==> src/rtl/frame_stream_tx.sv <==
// Frames an unframed pixel-beat stream into fixed-size frames (tuser on first beat,
// tlast on last beat) for a requested number of frames, through a 2-entry skid buffer.
module frame_stream_tx #(
  parameter int PIXELS_PER_BEAT = 16,
  parameter int IMAGE_DIM       = 512,
  parameter int DATA_WIDTH      = 8*PIXELS_PER_BEAT,
  parameter int MAX_FRAMES      = 16
) (
  input  logic                          s_axis_aclk,
  input  logic                          s_axis_aresetn,
  input  logic                          start,
  input  logic [$clog2(MAX_FRAMES):0]   num_frames,
  input  logic [DATA_WIDTH-1:0]         s_axis_tdata,
  input  logic                          s_axis_tvalid,
  output logic                          s_axis_tready,
  output logic [DATA_WIDTH-1:0]         m_axis_tdata,
  output logic                          m_axis_tvalid,
  input  logic                          m_axis_tready,
  output logic                          m_axis_tlast,
  output logic                          m_axis_tuser,
  output logic [$clog2(MAX_FRAMES)-1:0] frame_index,
  output logic                          busy,
  output logic                          done
);

  localparam int BEATS_PER_FRAME = IMAGE_DIM*IMAGE_DIM/PIXELS_PER_BEAT;
  localparam int BCW = (BEATS_PER_FRAME > 1) ? $clog2(BEATS_PER_FRAME) : 1;
  localparam int NFW = $clog2(MAX_FRAMES) + 1;
  localparam int FIW = $clog2(MAX_FRAMES);

  typedef enum logic [1:0] {
    S_IDLE   = 2'd0,
    S_STREAM = 2'd1,
    S_DRAIN  = 2'd2
  } state_t;

  state_t                r_state;
  state_t                w_state_next;

  logic [BCW-1:0]        r_beat_cnt;
  logic [BCW-1:0]        w_beat_next;
  logic [FIW-1:0]        r_frame_index;
  logic [FIW-1:0]        w_frame_next;
  logic [NFW-1:0]        r_num_frames;
  logic [NFW-1:0]        w_nf_next;

  logic                  r_s_ready;
  logic                  w_s_ready_next;
  logic                  r_done;
  logic                  w_done_next;

  logic                  r_out_valid;
  logic [DATA_WIDTH-1:0] r_out_data;
  logic                  r_out_last;
  logic                  r_out_user;
  logic                  w_out_valid_next;
  logic [DATA_WIDTH-1:0] w_out_data_next;
  logic                  w_out_last_next;
  logic                  w_out_user_next;

  logic                  r_skid_valid;
  logic [DATA_WIDTH-1:0] r_skid_data;
  logic                  r_skid_last;
  logic                  r_skid_user;
  logic                  w_skid_valid_next;
  logic [DATA_WIDTH-1:0] w_skid_data_next;
  logic                  w_skid_last_next;
  logic                  w_skid_user_next;

  logic                  w_in_step;
  logic                  w_out_step;
  logic                  w_tag_last;
  logic                  w_tag_user;
  logic                  w_last_frame;
  logic                  w_start_ok;

  assign w_in_step    = s_axis_tvalid & r_s_ready;
  assign w_out_step   = r_out_valid & m_axis_tready;
  assign w_tag_last   = (r_beat_cnt == BCW'(BEATS_PER_FRAME - 1));
  assign w_tag_user   = (r_beat_cnt == '0);
  assign w_last_frame = ({1'b0, r_frame_index} == (r_num_frames - NFW'(1)));
  assign w_start_ok   = start && (r_state == S_IDLE) && (num_frames != '0) &&
                        (num_frames <= NFW'(MAX_FRAMES));

  always_comb begin
    w_state_next      = r_state;
    w_done_next       = 1'b0;
    w_beat_next       = r_beat_cnt;
    w_frame_next      = r_frame_index;
    w_nf_next         = r_num_frames;
    w_out_valid_next  = r_out_valid;
    w_out_data_next   = r_out_data;
    w_out_last_next   = r_out_last;
    w_out_user_next   = r_out_user;
    w_skid_valid_next = r_skid_valid;
    w_skid_data_next  = r_skid_data;
    w_skid_last_next  = r_skid_last;
    w_skid_user_next  = r_skid_user;

    if (w_out_step) begin
      if (r_skid_valid) begin
        w_out_data_next   = r_skid_data;
        w_out_last_next   = r_skid_last;
        w_out_user_next   = r_skid_user;
        w_skid_valid_next = 1'b0;
      end else begin
        w_out_valid_next  = 1'b0;
      end
    end

    // An accepted beat implies the skid was empty, so it never collides with a skid move.
    if (w_in_step) begin
      if (!r_out_valid || w_out_step) begin
        w_out_valid_next  = 1'b1;
        w_out_data_next   = s_axis_tdata;
        w_out_last_next   = w_tag_last;
        w_out_user_next   = w_tag_user;
      end else begin
        w_skid_valid_next = 1'b1;
        w_skid_data_next  = s_axis_tdata;
        w_skid_last_next  = w_tag_last;
        w_skid_user_next  = w_tag_user;
      end
      w_beat_next = w_tag_last ? '0 : r_beat_cnt + BCW'(1);
      if (w_tag_last) begin
        w_frame_next = r_frame_index + FIW'(1);
      end
    end

    case (r_state)
      S_IDLE: begin
        if (w_start_ok) begin
          w_state_next = S_STREAM;
          w_beat_next  = '0;
          w_frame_next = '0;
          w_nf_next    = num_frames;
        end
      end
      S_STREAM: begin
        if (w_in_step && w_tag_last && w_last_frame) begin
          w_state_next = S_DRAIN;
        end
      end
      S_DRAIN: begin
        // Leave as soon as the final beat is leaving, so done follows it by one cycle.
        if (!w_out_valid_next && !w_skid_valid_next) begin
          w_state_next = S_IDLE;
          w_done_next  = 1'b1;
        end
      end
      default: begin
        w_state_next = S_IDLE;
      end
    endcase

    w_s_ready_next = (w_state_next == S_STREAM) && !w_skid_valid_next;
  end

  always_ff @(posedge s_axis_aclk or negedge s_axis_aresetn) begin
    if (!s_axis_aresetn) begin
      r_state       <= S_IDLE;
      r_beat_cnt    <= '0;
      r_frame_index <= '0;
      r_num_frames  <= '0;
      r_s_ready     <= 1'b0;
      r_done        <= 1'b0;
      r_out_valid   <= 1'b0;
      r_out_data    <= '0;
      r_out_last    <= 1'b0;
      r_out_user    <= 1'b0;
      r_skid_valid  <= 1'b0;
      r_skid_data   <= '0;
      r_skid_last   <= 1'b0;
      r_skid_user   <= 1'b0;
    end else begin
      r_state       <= w_state_next;
      r_beat_cnt    <= w_beat_next;
      r_frame_index <= w_frame_next;
      r_num_frames  <= w_nf_next;
      r_s_ready     <= w_s_ready_next;
      r_done        <= w_done_next;
      r_out_valid   <= w_out_valid_next;
      r_out_data    <= w_out_data_next;
      r_out_last    <= w_out_last_next;
      r_out_user    <= w_out_user_next;
      r_skid_valid  <= w_skid_valid_next;
      r_skid_data   <= w_skid_data_next;
      r_skid_last   <= w_skid_last_next;
      r_skid_user   <= w_skid_user_next;
    end
  end

  assign s_axis_tready = r_s_ready;
  assign m_axis_tdata  = r_out_data;
  assign m_axis_tvalid = r_out_valid;
  assign m_axis_tlast  = r_out_last;
  assign m_axis_tuser  = r_out_user;
  assign frame_index   = r_frame_index;
  assign busy          = (r_state != S_IDLE);
  assign done          = r_done;

endmodule

==> config.mk <==
export PLATFORM = ihp-sg13g2
export DESIGN_NAME = frame_stream_tx
export DESIGN_NICKNAME = d
export VERILOG_FILES = /design/src/rtl/frame_stream_tx.sv
export SDC_FILE = /design/constraint.sdc
export NUM_CORES = 1
export LEC_CHECK = 0
export BUFFER_PORTS_ARGS = -buffer_cell sg13g2_buf_4
export CORE_MARGIN = 20
export CORE_UTILIZATION = 44
export CTS_CLUSTER_DIAMETER = 30
export DETAILED_ROUTE_END_ITERATION = 8
export HOLD_SLACK_MARGIN = 0.12
export PLACE_DENSITY = 0.7
export SLEW_MARGIN = 20
export SYNTH_ARGS = -nofsm -noshare
export SYNTH_HDL_FRONTEND = slang
export SYNTH_SLANG_ARGS = --single-unit
==> constraint.sdc <==
create_clock -name s_axis_aclk -period 1.7 [get_ports s_axis_aclk]
set_clock_uncertainty 0.15 [all_clocks]
set_input_delay 0.085 -clock s_axis_aclk [delete_from_list [all_inputs] [get_ports s_axis_aclk]]
set_output_delay 0.085 -clock s_axis_aclk [all_outputs]
set_load 0.01 [all_outputs]
==> results of run 1 <==
## repair_timing
| item | in CTS | in global routing |
|---|---|---|
| gates resized for setup | 0 | 15 |
| hold endpoints to repair | 352 | 3 |
| setup endpoints to repair | 0 | 11 |
| setup buffers | 0 | 3 |
| hold buffers | 283 | 2 |
## kinds of logic (layout without fill, tap and decap cells)
kind of cell	after synthesis	in the layout	synth area share (%)
muxes	134	134	10.6
DFF	289	289	61.4
AOI/OAI and AO/OA	269	269	10.6
and+or+nand+nor	341	341	12.5
buffers and inverters	86	911	3.54
xor gates and xnor gates	21	21	1.32
## per-layer routing
layer	vias to the layer above	track usage (%)
Metal5	-	0
Metal4	0	0.434
Metal3	288	15.5
Metal2	5483	29.0
Metal1	5745	-
## critical path: stages
cell and delay [ns]:
dlygate4sd3_1 0.38, buf_4 0.09, dlygate4sd3_1 0.38, o21ai_1 0.04
dlygate4sd3_1 0.39, nand2_1 0.05, dlygate4sd3_1 0.38
## registers in the layout (all words and copies together) (netlist names), 2 cells and up
register,flops
m_axis_tdata,128
r_skid_data,128
r_beat_cnt,14
r_num_frames,5
frame_index,4
r_state,2
## cells in the final DEF, fill, tap and decap left out, types with 4 or more instances in the layout
master         Yosys  routed
dfrbpq_1         289     289
xor2_1            17      17
a21oi_1          259     259
nand2_1           15      14
buf_8              5      21
o21ai_1            9       9
buf_1             25     152
nor2_1           149     148
inv_1              2      19
and4_1             4       4
and2_1           132     131
nand4_1            5       5
dlygate4sd3_1      0     285
xnor2_1            4       4
nand3_1            7       7
mux2_1           133     133
inv_2              0      16
buf_4              3     277
inv_4              0      11
nor3_1             5       5
buf_16             0      99
nor2b_1            5       5
buf_2             51      31
## stage by stage
step	setup slack [ns]	hold slack [ns]	util, %
finish	0.0209	0.137	73.8
global route	-0.0107	0.122	73.8
CTS	0.0222	0.120	73.7
detailed placement	0.266	0.117	54.5
global placement	0.301	0.110	54.5
floorplan	0.405	0.0253	-
## area by class of cell
class,count,share of cell area [%]
multi-input cells,765,21.5
clock buffers,113,12.8
flip-flops and latches,289,37.6
inverters,2,0.0338
repair buffers,752,27.2
clock inverters,44,0.868
## worst max path at each step
stage	slack (ns)	depth (start not counted)	to
finish	0.02	7	r_num_frames[4]
global route	-0.01	7	m_axis_tdata[15]
CTS	0.02	6	m_axis_tdata[15]
detailed placement	0.27	6	r_skid_data[111]
global placement	0.30	6	r_skid_data[110]
floorplan	0.41	8	r_state[1]
## power by group
group | total [mW] | internal (mW) | switching [mW]
registers | 14.8 | 13.5 | 1.30
logic | 6.88 | 3.97 | 2.92
clock network | 12.4 | 9.16 | 3.26
==> metrics.md, run 1 <==
| Metric | Value |
|---|---|
| Post-route antenna net violation count | 0 |
| Hold Startpoint | r_skid_last |
| Share of final-layout standard cells stronger than drive strength 1 | 23.7% |
| Final cell count without fillers | 1965 |
| Register area | 0.0142 sq mm |
| Vias post-DR | 11500 |
| Detailed-routed wire length on Metal3 | 24100 um |
| Required time at the worst-slack endpoint | 1.82 ns |
| Run status | finished with violations |
| Total nets after synthesis | 1278 |
| Multi-input combinational cell area | 0.00808 sq mm |
| Violated checks | max-fanout violations |
| Dominant cell type by area after synthesis | dfrbpq_1 |
| Number of remaining DRC errors | 0 |
| Standard-cell row count | 59 |
| Clk sinks | 289 |
| Clock tree from TritonCTS | built |
| Layout area overhead | 63.3% |
| Worst reg2reg setup slack | 0.06 ns |
| First element of the critical path | num_frames[4] |
| Number of instances in the synthesized netlist | 1140 |
| Top-count cell post-synth | dfrbpq_1 |
| Achievable clock frequency | 0.596 GHz |
| Deepest clock path buffer count | 3 |
| Yosys top cell area share | 61.4% |
| Fin crit period | 1.68 ns |
| Count of cells along the worst register-to-register path | 7 |
| All-Layer GR Usage | 10.9% |
| Vias in the first global route | 12100 |
| Worst-Skew Late Latency | 0.39 ns |
| Most numerous cell types in the synthesized netlist | 289 x dfrbpq_1, 259 x a21oi_1, 149 x nor2_1 |
| Starting DRC count in detailed routing | 672 |
| CORE AREA | 0.0510 sq mm |
| Uppermost signal routing layer after detailed routing | Metal4 |
| Die boundary height | 269 um |
| Critical R2R Launch | r_state[1] |
| Post-detail-place hpwl | 38300 um |
| Syn_area_per_cell | 20.2 sq um |
| Final worst-path cycle share | 98.8% |
| Via density per instance | 5.86 |
| Final setup violation count | 0 |
| WHS Path Cells | 2 |
| Count of pins over their slew limit | 0 |
| Signal arrival time at the worst endpoint | 1.80 ns |
| VDD IR-drop max | 16.7 mV |
| Metal4 wire len | 2080 um |
| Pins over their fanout limit | 1 |
| Total negative slack | 0 ns |
| Kind of launch point of the worst setup path | input port |
| Final instance area | 0.0376 sq mm |
| Die footprint | 0.0723 sq mm |
| Syn. warnings | 1 |
| Post-synth cell types | 30 |
| ANT cells | 0 |
| Number of well taps | 0 |
| Number of levels the H-tree was split into | 4 |
| Total wire length | 60900 um |
| Max-cap violations | 0 |
| Number of storage elements in the synthesis netlist | 289 |
| Antenna violations before repair | 0 |
| Type of the most critical hold path | reg -> reg |
| Detailed-route wire length per cell | 31.0 um |
| Port buffer count | 275 |
| Total global routing overflow | 0 |
| Chip width | 269 um |
| Number of optimization iterations in the first detailed-route pass | 4 |
| Pwr per Cell Area | 906 mW/mm^2 |
| Total CTS buffers | 97 |
| RR Endpoint | r_num_frames[4] |
| Placed standard-cell area | 0.0278 sq mm |
| Type of the worst setup path | in -> reg |
| Clock tree root buffer cell | buf_8 |
| First-pass GRT wire length | 92100 um |
| Top-Level Pins | 276 |
| Capturing element type of the critical path | flip-flop |
| Leakage | 1310 nW |
| Primary flip-flop cell chosen by synthesis mapping | dfrbpq_1 |
| Remaining max-slew budget at the tightest pin | 89.2% |
| Hold Path Sink | r_skid_last |
| Post-CTS clock slew at the launch and capture registers of the worst setup and hold paths | 0.02 ns |
| Maximum number of pins on one net before global-route repair | 17 |
| Highest fanout seen on the critical path | 2 |
| Length of routed wiring on Metal2 | 34700 um |
| Number of fill cells | 1853 |
| Layout net count | 2045 |
| Slew @ Worst Pin | 0.270 ns |
| Final Hold Violating Endpoints | 0 |
| Post-layout total power | 34.1 mW |
| Sequential cell area fraction in the yosys report | 61.4% |
| RD Place Congestion | 0.548 |
| Initial Utilization | 45.2% |
| Number of instances in the placed design | 1520 |
| Ranking of synthesized cells by area | dfrbpq_1 61%, mux2_1 10%, a21oi_1 10% |
| Post-synthesis cell area | 0.0230 sq mm |
Note: power is estimated with default switching activity, not from simulation.
==> run 2, diff against run 1 <==
--- a/config.mk
+++ b/config.mk
@@ -6,6 +6,7 @@
 export NUM_CORES = 1
 export LEC_CHECK = 0
 export BUFFER_PORTS_ARGS = -buffer_cell sg13g2_buf_4
+export CORE_ASPECT_RATIO = 0.5
 export CORE_MARGIN = 20
 export CORE_UTILIZATION = 44
 export CTS_CLUSTER_DIAMETER = 30
==> metrics.md, run 2 (synthesis results as in run 1) <==
| Metric | Value |
|---|---|
| Type of the worst setup path | in -> reg |
| Deepest clock path buffer count | 3 (unchanged) |
| Most frequent cells in the layout | 289 x dfrbpq_1, 282 x buf_4, 259 x a21oi_1 |
| Top-Level Pins | 276 (unchanged) |
| Maximum number of pins on one net before global-route repair | 17 (unchanged) |
| Total CTS buffers | 75 (-23%) |
| Commonest non-fill, non-tap cell in the layout | dfrbpq_1 |
| Via density per instance | 6.07 (+3.6%) |
| Layout area overhead | 49.0% |
| Post-detail-place hpwl | 40500 um (+5.6%) |
| ANT cells | 0 (unchanged) |
| Leakage | 1450 nW (+11%) |
| Pins over their fanout limit | 1 (unchanged) |
| Vias post-DR | 10800 (-5.8%) |
| Achievable clock frequency | 0.601 GHz (+0.97%) |
| Clk sinks | 289 (unchanged) |
| RD Place Congestion | 0.460 (-16%) |
| VDD IR-drop max | 8.52 mV (-49%) |
| Highest fanout seen on the critical path | 3 (+1) |
| Total global routing overflow | 0 (unchanged) |
| Number of levels the H-tree was split into | 4 (unchanged) |
| All-Layer GR Usage | 9.70% (-1.1 points) |
| Final worst-path cycle share | 97.8% (-0.95 points) |
| Pwr per Cell Area | 923 mW/mm^2 (+1.9%) |
| Layout net count | 1881 (-8.0%) |
| Die footprint | 0.0734 sq mm (+1.5%) |
| Antenna violations before repair | 1 (+1) |
| Clock tree from TritonCTS | built |
| Initial Utilization | 44.9% (-0.29 points) |
| CORE AREA | 0.0513 sq mm (+0.65%) |
| Capturing element type of the critical path | flip-flop |
| Post-CTS clock slew at the launch and capture registers of the worst setup and hold paths | 0.02 ns (about the same) |
| Violated checks | max-fanout violations |
| Max-cap violations | 0 (unchanged) |
| Number of well taps | 0 (unchanged) |
| Remaining max-slew budget at the tightest pin | 90.3% (+1.1 points) |
| Standard-cell row count | 42 (-29%) |
| Total negative slack | 0 ns (unchanged) |
| Placed standard-cell area | 0.0278 sq mm (about the same) |
| Fin crit period | 1.66 ns (-0.0161 ns) |
| Port buffer count | 275 (unchanged) |
| Final setup violation count | 0 (unchanged) |
| Unrepaired setup endpoints after global routing | no |
| Total wire length | 55400 um (-8.9%) |
| Number of optimization iterations in the first detailed-route pass | 4 (unchanged) |
| Signal arrival time at the worst endpoint | 1.70 ns (-0.10 ns) |
| Type of the most critical hold path | reg -> reg |
| Share of final-layout standard cells stronger than drive strength 1 | 23.6% (-0.092 points) |
| Slew @ Worst Pin | 0.243 ns (-0.0273 ns) |
| Die boundary height | 202 um (-25%) |
| First-pass GRT wire length | 84700 um (-8.0%) |
| Final instance area | 0.0343 sq mm (-8.8%) |
| Detailed-route wire length per cell | 31.0 um (+0.19%) |
| Post-place setup slack | 0.165 ns (-0.101 ns) |
| Clock tree root buffer cell | buf_16 |
| Final Hold Violating Endpoints | 0 (unchanged) |
| Detailed-routed wire length on Metal3 | 17600 um (-27%) |
| Length of routed wiring on Metal2 | 36100 um (+4.1%) |
| Number of fill cells | 2106 (+14%) |
| Chip width | 364 um (+35%) |
| Worst-Skew Late Latency | 0.30 ns (-0.09 ns) |
| Kind of launch point of the worst setup path | input port |
| Run status | finished with violations |
| Number of remaining DRC errors | 0 (unchanged) |
| Post-route antenna net violation count | 0 (unchanged) |
| Count of pins over their slew limit | 0 (unchanged) |
| Metal4 wire len | 1740 um (-16%) |
| Starting DRC count in detailed routing | 643 (-4.3%) |
| Vias in the first global route | 11100 (-8.6%) |
| Worst setup slack after layout | 0.0370 ns (+0.0161 ns) |
| Required time at the worst-slack endpoint | 1.73 ns (-0.09 ns) |
## run 2: changes by cell type in the layout (fill, tap and decap cells not counted), sizes merged
| cell | previous run | this run |
|---|---|---|
| buf | 580 | 559 |
| dlygate4sd3 | 285 | 143 |
| inv | 46 | 30 |
## run 2: path summary, 6_finish.rpt
| check | depth (start not counted) | end | slack, ns | startpoint |
|---|---|---|---|---|
| worst max-delay path | 8 | r_num_frames[4] | 0.04 | num_frames[3] |
| worst max register to register | 7 | r_num_frames[4] | 0.09 | r_state[1] |
| min in group asynchronous | 2 | m_axis_tdata[16] | 0.22 | s_axis_aresetn |
| worst min register to register | 2 | r_skid_user | 0.14 | r_skid_user |
| max in group asynchronous | 5 | m_axis_tdata[115] | 0.55 | s_axis_aresetn |
| worst min-delay path | 2 | r_skid_user | 0.14 | r_skid_user |
## run 2: critical path: stages
cell,delay [ns]
dlygate4sd3_1,0.37
buf_4,0.08
nor4_2,0.16
nor2b_1,0.14
o21ai_1,0.07
dlygate4sd3_1,0.39
nand2_1,0.04
dlygate4sd3_1,0.36
## run 2: layout make-up
class	count	area, sq um	share of cell area, %
sequential	289	14200	41.2
clock inverter	28	192	0.560
inverter	2	10.9	0.0317
timing repair buffer	610	7870	22.9
clock buffer	92	4020	11.7
multi-input combinational	765	8080	23.5
## run 2: layer usage
layer   vias up  track usage, %  part of all wire, %
Metal5        -               0                    0
Metal4        0           0.109                  3.1
Metal3      290            11.4                   32
Metal2     5178            29.2                   65
Metal1     5381               -                    -
## run 2: what timing repair did
action,CTS,global route
setup buffers,0,1
hold buffers,143,0
endpoints found under the setup margin,0,4
endpoints found under the hold margin,319,0
resized for setup,0,7
## run 2: metrics by stage
stage	std cells	utilization (%)	hold slack [ns]	power [mW]
5_1_grt	1786	66.9	0.150	32.8
4_1_cts	1785	66.9	0.137	31.6
3_3_place_gp	1521	54.1	0.118	20.7
6_report	1786	66.9	0.140	31.7
2_1_floorplan	1140	-	0.0253	17.4
3_5_place_dp	1522	54.1	0.116	20.9
## run 2: power breakdown
part | switching [mW] | internal [mW]
Clock | 2.85 | 7.61
Sequential | 1.34 | 13.5
Combinational | 2.71 | 3.71
==> run 3, diff against run 2 <==
--- a/config.mk
+++ b/config.mk
@@ -5,7 +5,7 @@
 export SDC_FILE = /design/constraint.sdc
 export NUM_CORES = 1
 export LEC_CHECK = 0
-export BUFFER_PORTS_ARGS = -buffer_cell sg13g2_buf_4
+export BUFFER_PORTS_ARGS = -buffer_cell sg13g2_buf_2
 export CORE_ASPECT_RATIO = 0.5
 export CORE_MARGIN = 20
 export CORE_UTILIZATION = 44
==> metrics.md, run 3 (synthesis results as in run 1) <==
| Metric | Value |
|---|---|
| Run status | finished with violations |
| Violated checks | max-fanout violations |
| Number of fill cells | 2250 (+6.8%) |
| Total CTS buffers | 74 (-1.3%) |
| Cell-by-cell trace of the critical path | dlygate4sd3_1 > buf_2 > nor4_2 > buf_1 > xor2_1 > nor2_1 > buf_2 > mux2_1 > dlygate4sd3_1 |
| Clock tree root buffer cell | buf_16 |
| Highest-delay cell along the critical path | dlygate4sd3_1 |
| Total global routing overflow | 0 (unchanged) |
| Combinational cell fraction of total power | 18.4% (-1.9 points) |
| Signal arrival time at the worst endpoint | 1.70 ns (about the same) |
| Post-place setup slack | 0.243 ns (+0.0778 ns) |
| Die boundary height | 202 um (unchanged) |
| Fin crit period | 1.66 ns (+0.000532 ns) |
| Count of cells along the worst register-to-register path | 7 (unchanged) |
| Pwr per Cell Area | 941 mW/mm^2 (+1.9%) |
| Slew @ Worst Pin | 0.262 ns (+0.0192 ns) |
| Number of well taps | 0 (unchanged) |
| ANT cells | 0 (unchanged) |
| Critical R2R Launch | m_axis_tvalid |
| Leakage | 1500 nW (+3.5%) |
| VDD IR-drop max | 11.1 mV (+30%) |
| Required time at the worst-slack endpoint | 1.73 ns (about the same) |
| Highest fanout seen on the critical path | 5 (+2) |
| Number of optimization iterations in the first detailed-route pass | 5 (+1) |
| Stages on worst setup path | 9 (+1) |
| Type of the most critical hold path | reg -> reg |
| RD Place Congestion | 0.461 (+0.17%) |
| Achievable clock frequency | 0.601 GHz (about the same) |
| Worst setup endpoint | r_num_frames[3] |
| Number of levels the H-tree was split into | 4 (unchanged) |
| RR Endpoint | m_axis_tdata[17] |
| Initial Utilization | 44.9% (unchanged) |
| First-pass GRT wire length | 83900 um (-0.93%) |
| Port buffer count | 275 (unchanged) |
| Final worst-path cycle share | 97.9% (about the same) |
| Via density per instance | 6.19 (+1.9%) |
| Buf/Inv on CP | 5 (+1) |
| Detailed-route wire length per cell | 31.1 um (+0.34%) |
| Vias in the first global route | 11000 (-0.93%) |
| Worst-Skew Late Latency | 0.30 ns (about the same) |
| Post-CTS clock slew at the launch and capture registers of the worst setup and hold paths | 0.02 ns (about the same) |
| Starting DRC count in detailed routing | 725 (+13%) |
| Capturing element type of the critical path | flip-flop |
| Most frequent cells in the layout | 295 x buf_2, 289 x dfrbpq_1, 259 x a21oi_1 |
| Metal4 wire len | 2280 um (+31%) |
| Chip width | 364 um (unchanged) |
| CORE AREA | 0.0513 sq mm (unchanged) |
| Post-detail-place hpwl | 39000 um (-3.6%) |
| Antenna violations before repair | 0 (-1) |
| Unrepaired setup endpoints after global routing | no |
| Maximum number of pins on one net before global-route repair | 17 (unchanged) |
| Worst path top cell family by delay | buffers and inverters |
| Length of routed wiring on Metal2 | 34900 um (-3.5%) |
| Number of remaining DRC errors | 0 (unchanged) |
| Top-Level Pins | 276 (unchanged) |
| Final Hold Violating Endpoints | 0 (unchanged) |
| Internal power consumption | 24.0 mW (-3.2%) |
| Net switching power | 6.79 mW (-1.6%) |
| Clock network fraction of total power | 33.8% (+0.8 points) |
| Clock tree from TritonCTS | built |
| Standard-cell row count | 42 (unchanged) |
| Max-cap violations | 0 (unchanged) |
| Type of the worst setup path | in -> reg |
| Register share of total power | 47.8% (+1.1 points) |
| Commonest non-fill, non-tap cell in the layout | buf_2 |
| All-Layer GR Usage | 9.60% (-0.098 points) |
| Share of final-layout standard cells stronger than drive strength 1 | 23.6% (+0.030 points) |
| Pins over their fanout limit | 1 (unchanged) |
| Deepest clock path buffer count | 3 (unchanged) |
| Clk sinks | 289 (unchanged) |
| Die footprint | 0.0734 sq mm (unchanged) |
| Vias post-DR | 11000 (+1.1%) |
| Fin util | 63.8% (-3.1 points) |
| Worst reg2reg setup slack | 0.19 ns (+0.10 ns) |
| Switching power as a share of total power | 22.0% (+0.27 points) |
| Total wire length | 55200 um (-0.50%) |
| Remaining max-slew budget at the tightest pin | 89.6% (-0.77 points) |
| Worst setup slack after layout | 0.0365 ns (-0.000532 ns) |
| Critical path's largest stage delay | 0.38 ns (about the same) |
| Layout area overhead | 42.1% |
| Post-route antenna net violation count | 0 (unchanged) |
| Kind of launch point of the worst setup path | input port |
| Detailed-routed wire length on Metal3 | 18000 um (+2.5%) |
| Final setup violation count | 0 (unchanged) |
| Layout net count | 1870 (-0.58%) |
| Count of pins over their slew limit | 0 (unchanged) |
| Total negative slack | 0 ns (unchanged) |
| First element of the critical path | num_frames[3] |
## run 3: layout make-up
cell class	count	area [sq um]	share of cell area [%]
repair buffers	600	6320	19.3
clock inverters	23	160	0.488
inverters	2	10.9	0.0333
multi-input cells	765	8070	24.7
clock buffers	92	4020	12.3
flip-flops and latches	289	14200	43.2
## run 3: worst register-to-register path, stage delays in order, from the launching register on
cell	delay (ns)
dfrbpq_1	0.23
nand2b_1	0.15
nand2_1	0.09
buf_2	0.13
buf_1	0.22
buf_1	0.21
nor2_1	0.06
a21oi_1	0.13
## run 3: metal layers
metal / track usage [%] / share of wire (%) / up-vias
Metal2: 28.8 / 63 / 5281
Metal5: 0 / 0 / -
Metal3: 11.4 / 33 / 324
Metal1: - / - / 5360
Metal4: 0.184 / 4.1 / 0
## run 3: power by group through the flow
stage               sequential, mW  combinational [mW]  clock (mW)
floorplan                     14.6                2.82           0
global placement              14.7                5.17           0
detailed placement            14.8                5.32           0
CTS                           14.7                5.60        10.4
global route                  14.9                6.21        10.8
finish                        14.7                5.67        10.4
## run 3: worst min path at each step
| stage | cells past startpoint | to | from | slack (ns) |
|---|---|---|---|---|
| floorplan | 0 | done | s_axis_aresetn | 0.03 |
| finish | 2 | r_skid_last | r_skid_last | 0.13 |
| CTS | 2 | r_skid_last | r_skid_last | 0.14 |
| global route | 2 | r_skid_last | r_skid_last | 0.15 |
| detailed placement | 3 | m_axis_tdata[25] | s_axis_tdata[25] | 0.12 |
| global placement | 3 | m_axis_tdata[77] | s_axis_tdata[77] | 0.12 |
## run 3: repair_timing
| item | CTS | global route |
|---|---|---|
| resized for setup | 0 | 2 |
| setup buffers | 0 | 1 |
| hold buffers | 141 | 0 |
| endpoints found under the hold margin | 297 | 0 |
| endpoints found under the setup margin | 0 | 3 |
## run 3: per-stage QoR
step	cell area, sq um	cells	hold WS, ns	total power, mW
global route	32700	1771	0.153	31.9
finish	32700	1771	0.134	30.8
global placement	26200	1514	0.120	19.8
floorplan	23000	1140	0.0253	17.4
detailed placement	26200	1514	0.122	20.1
CTS	32700	1770	0.136	30.7
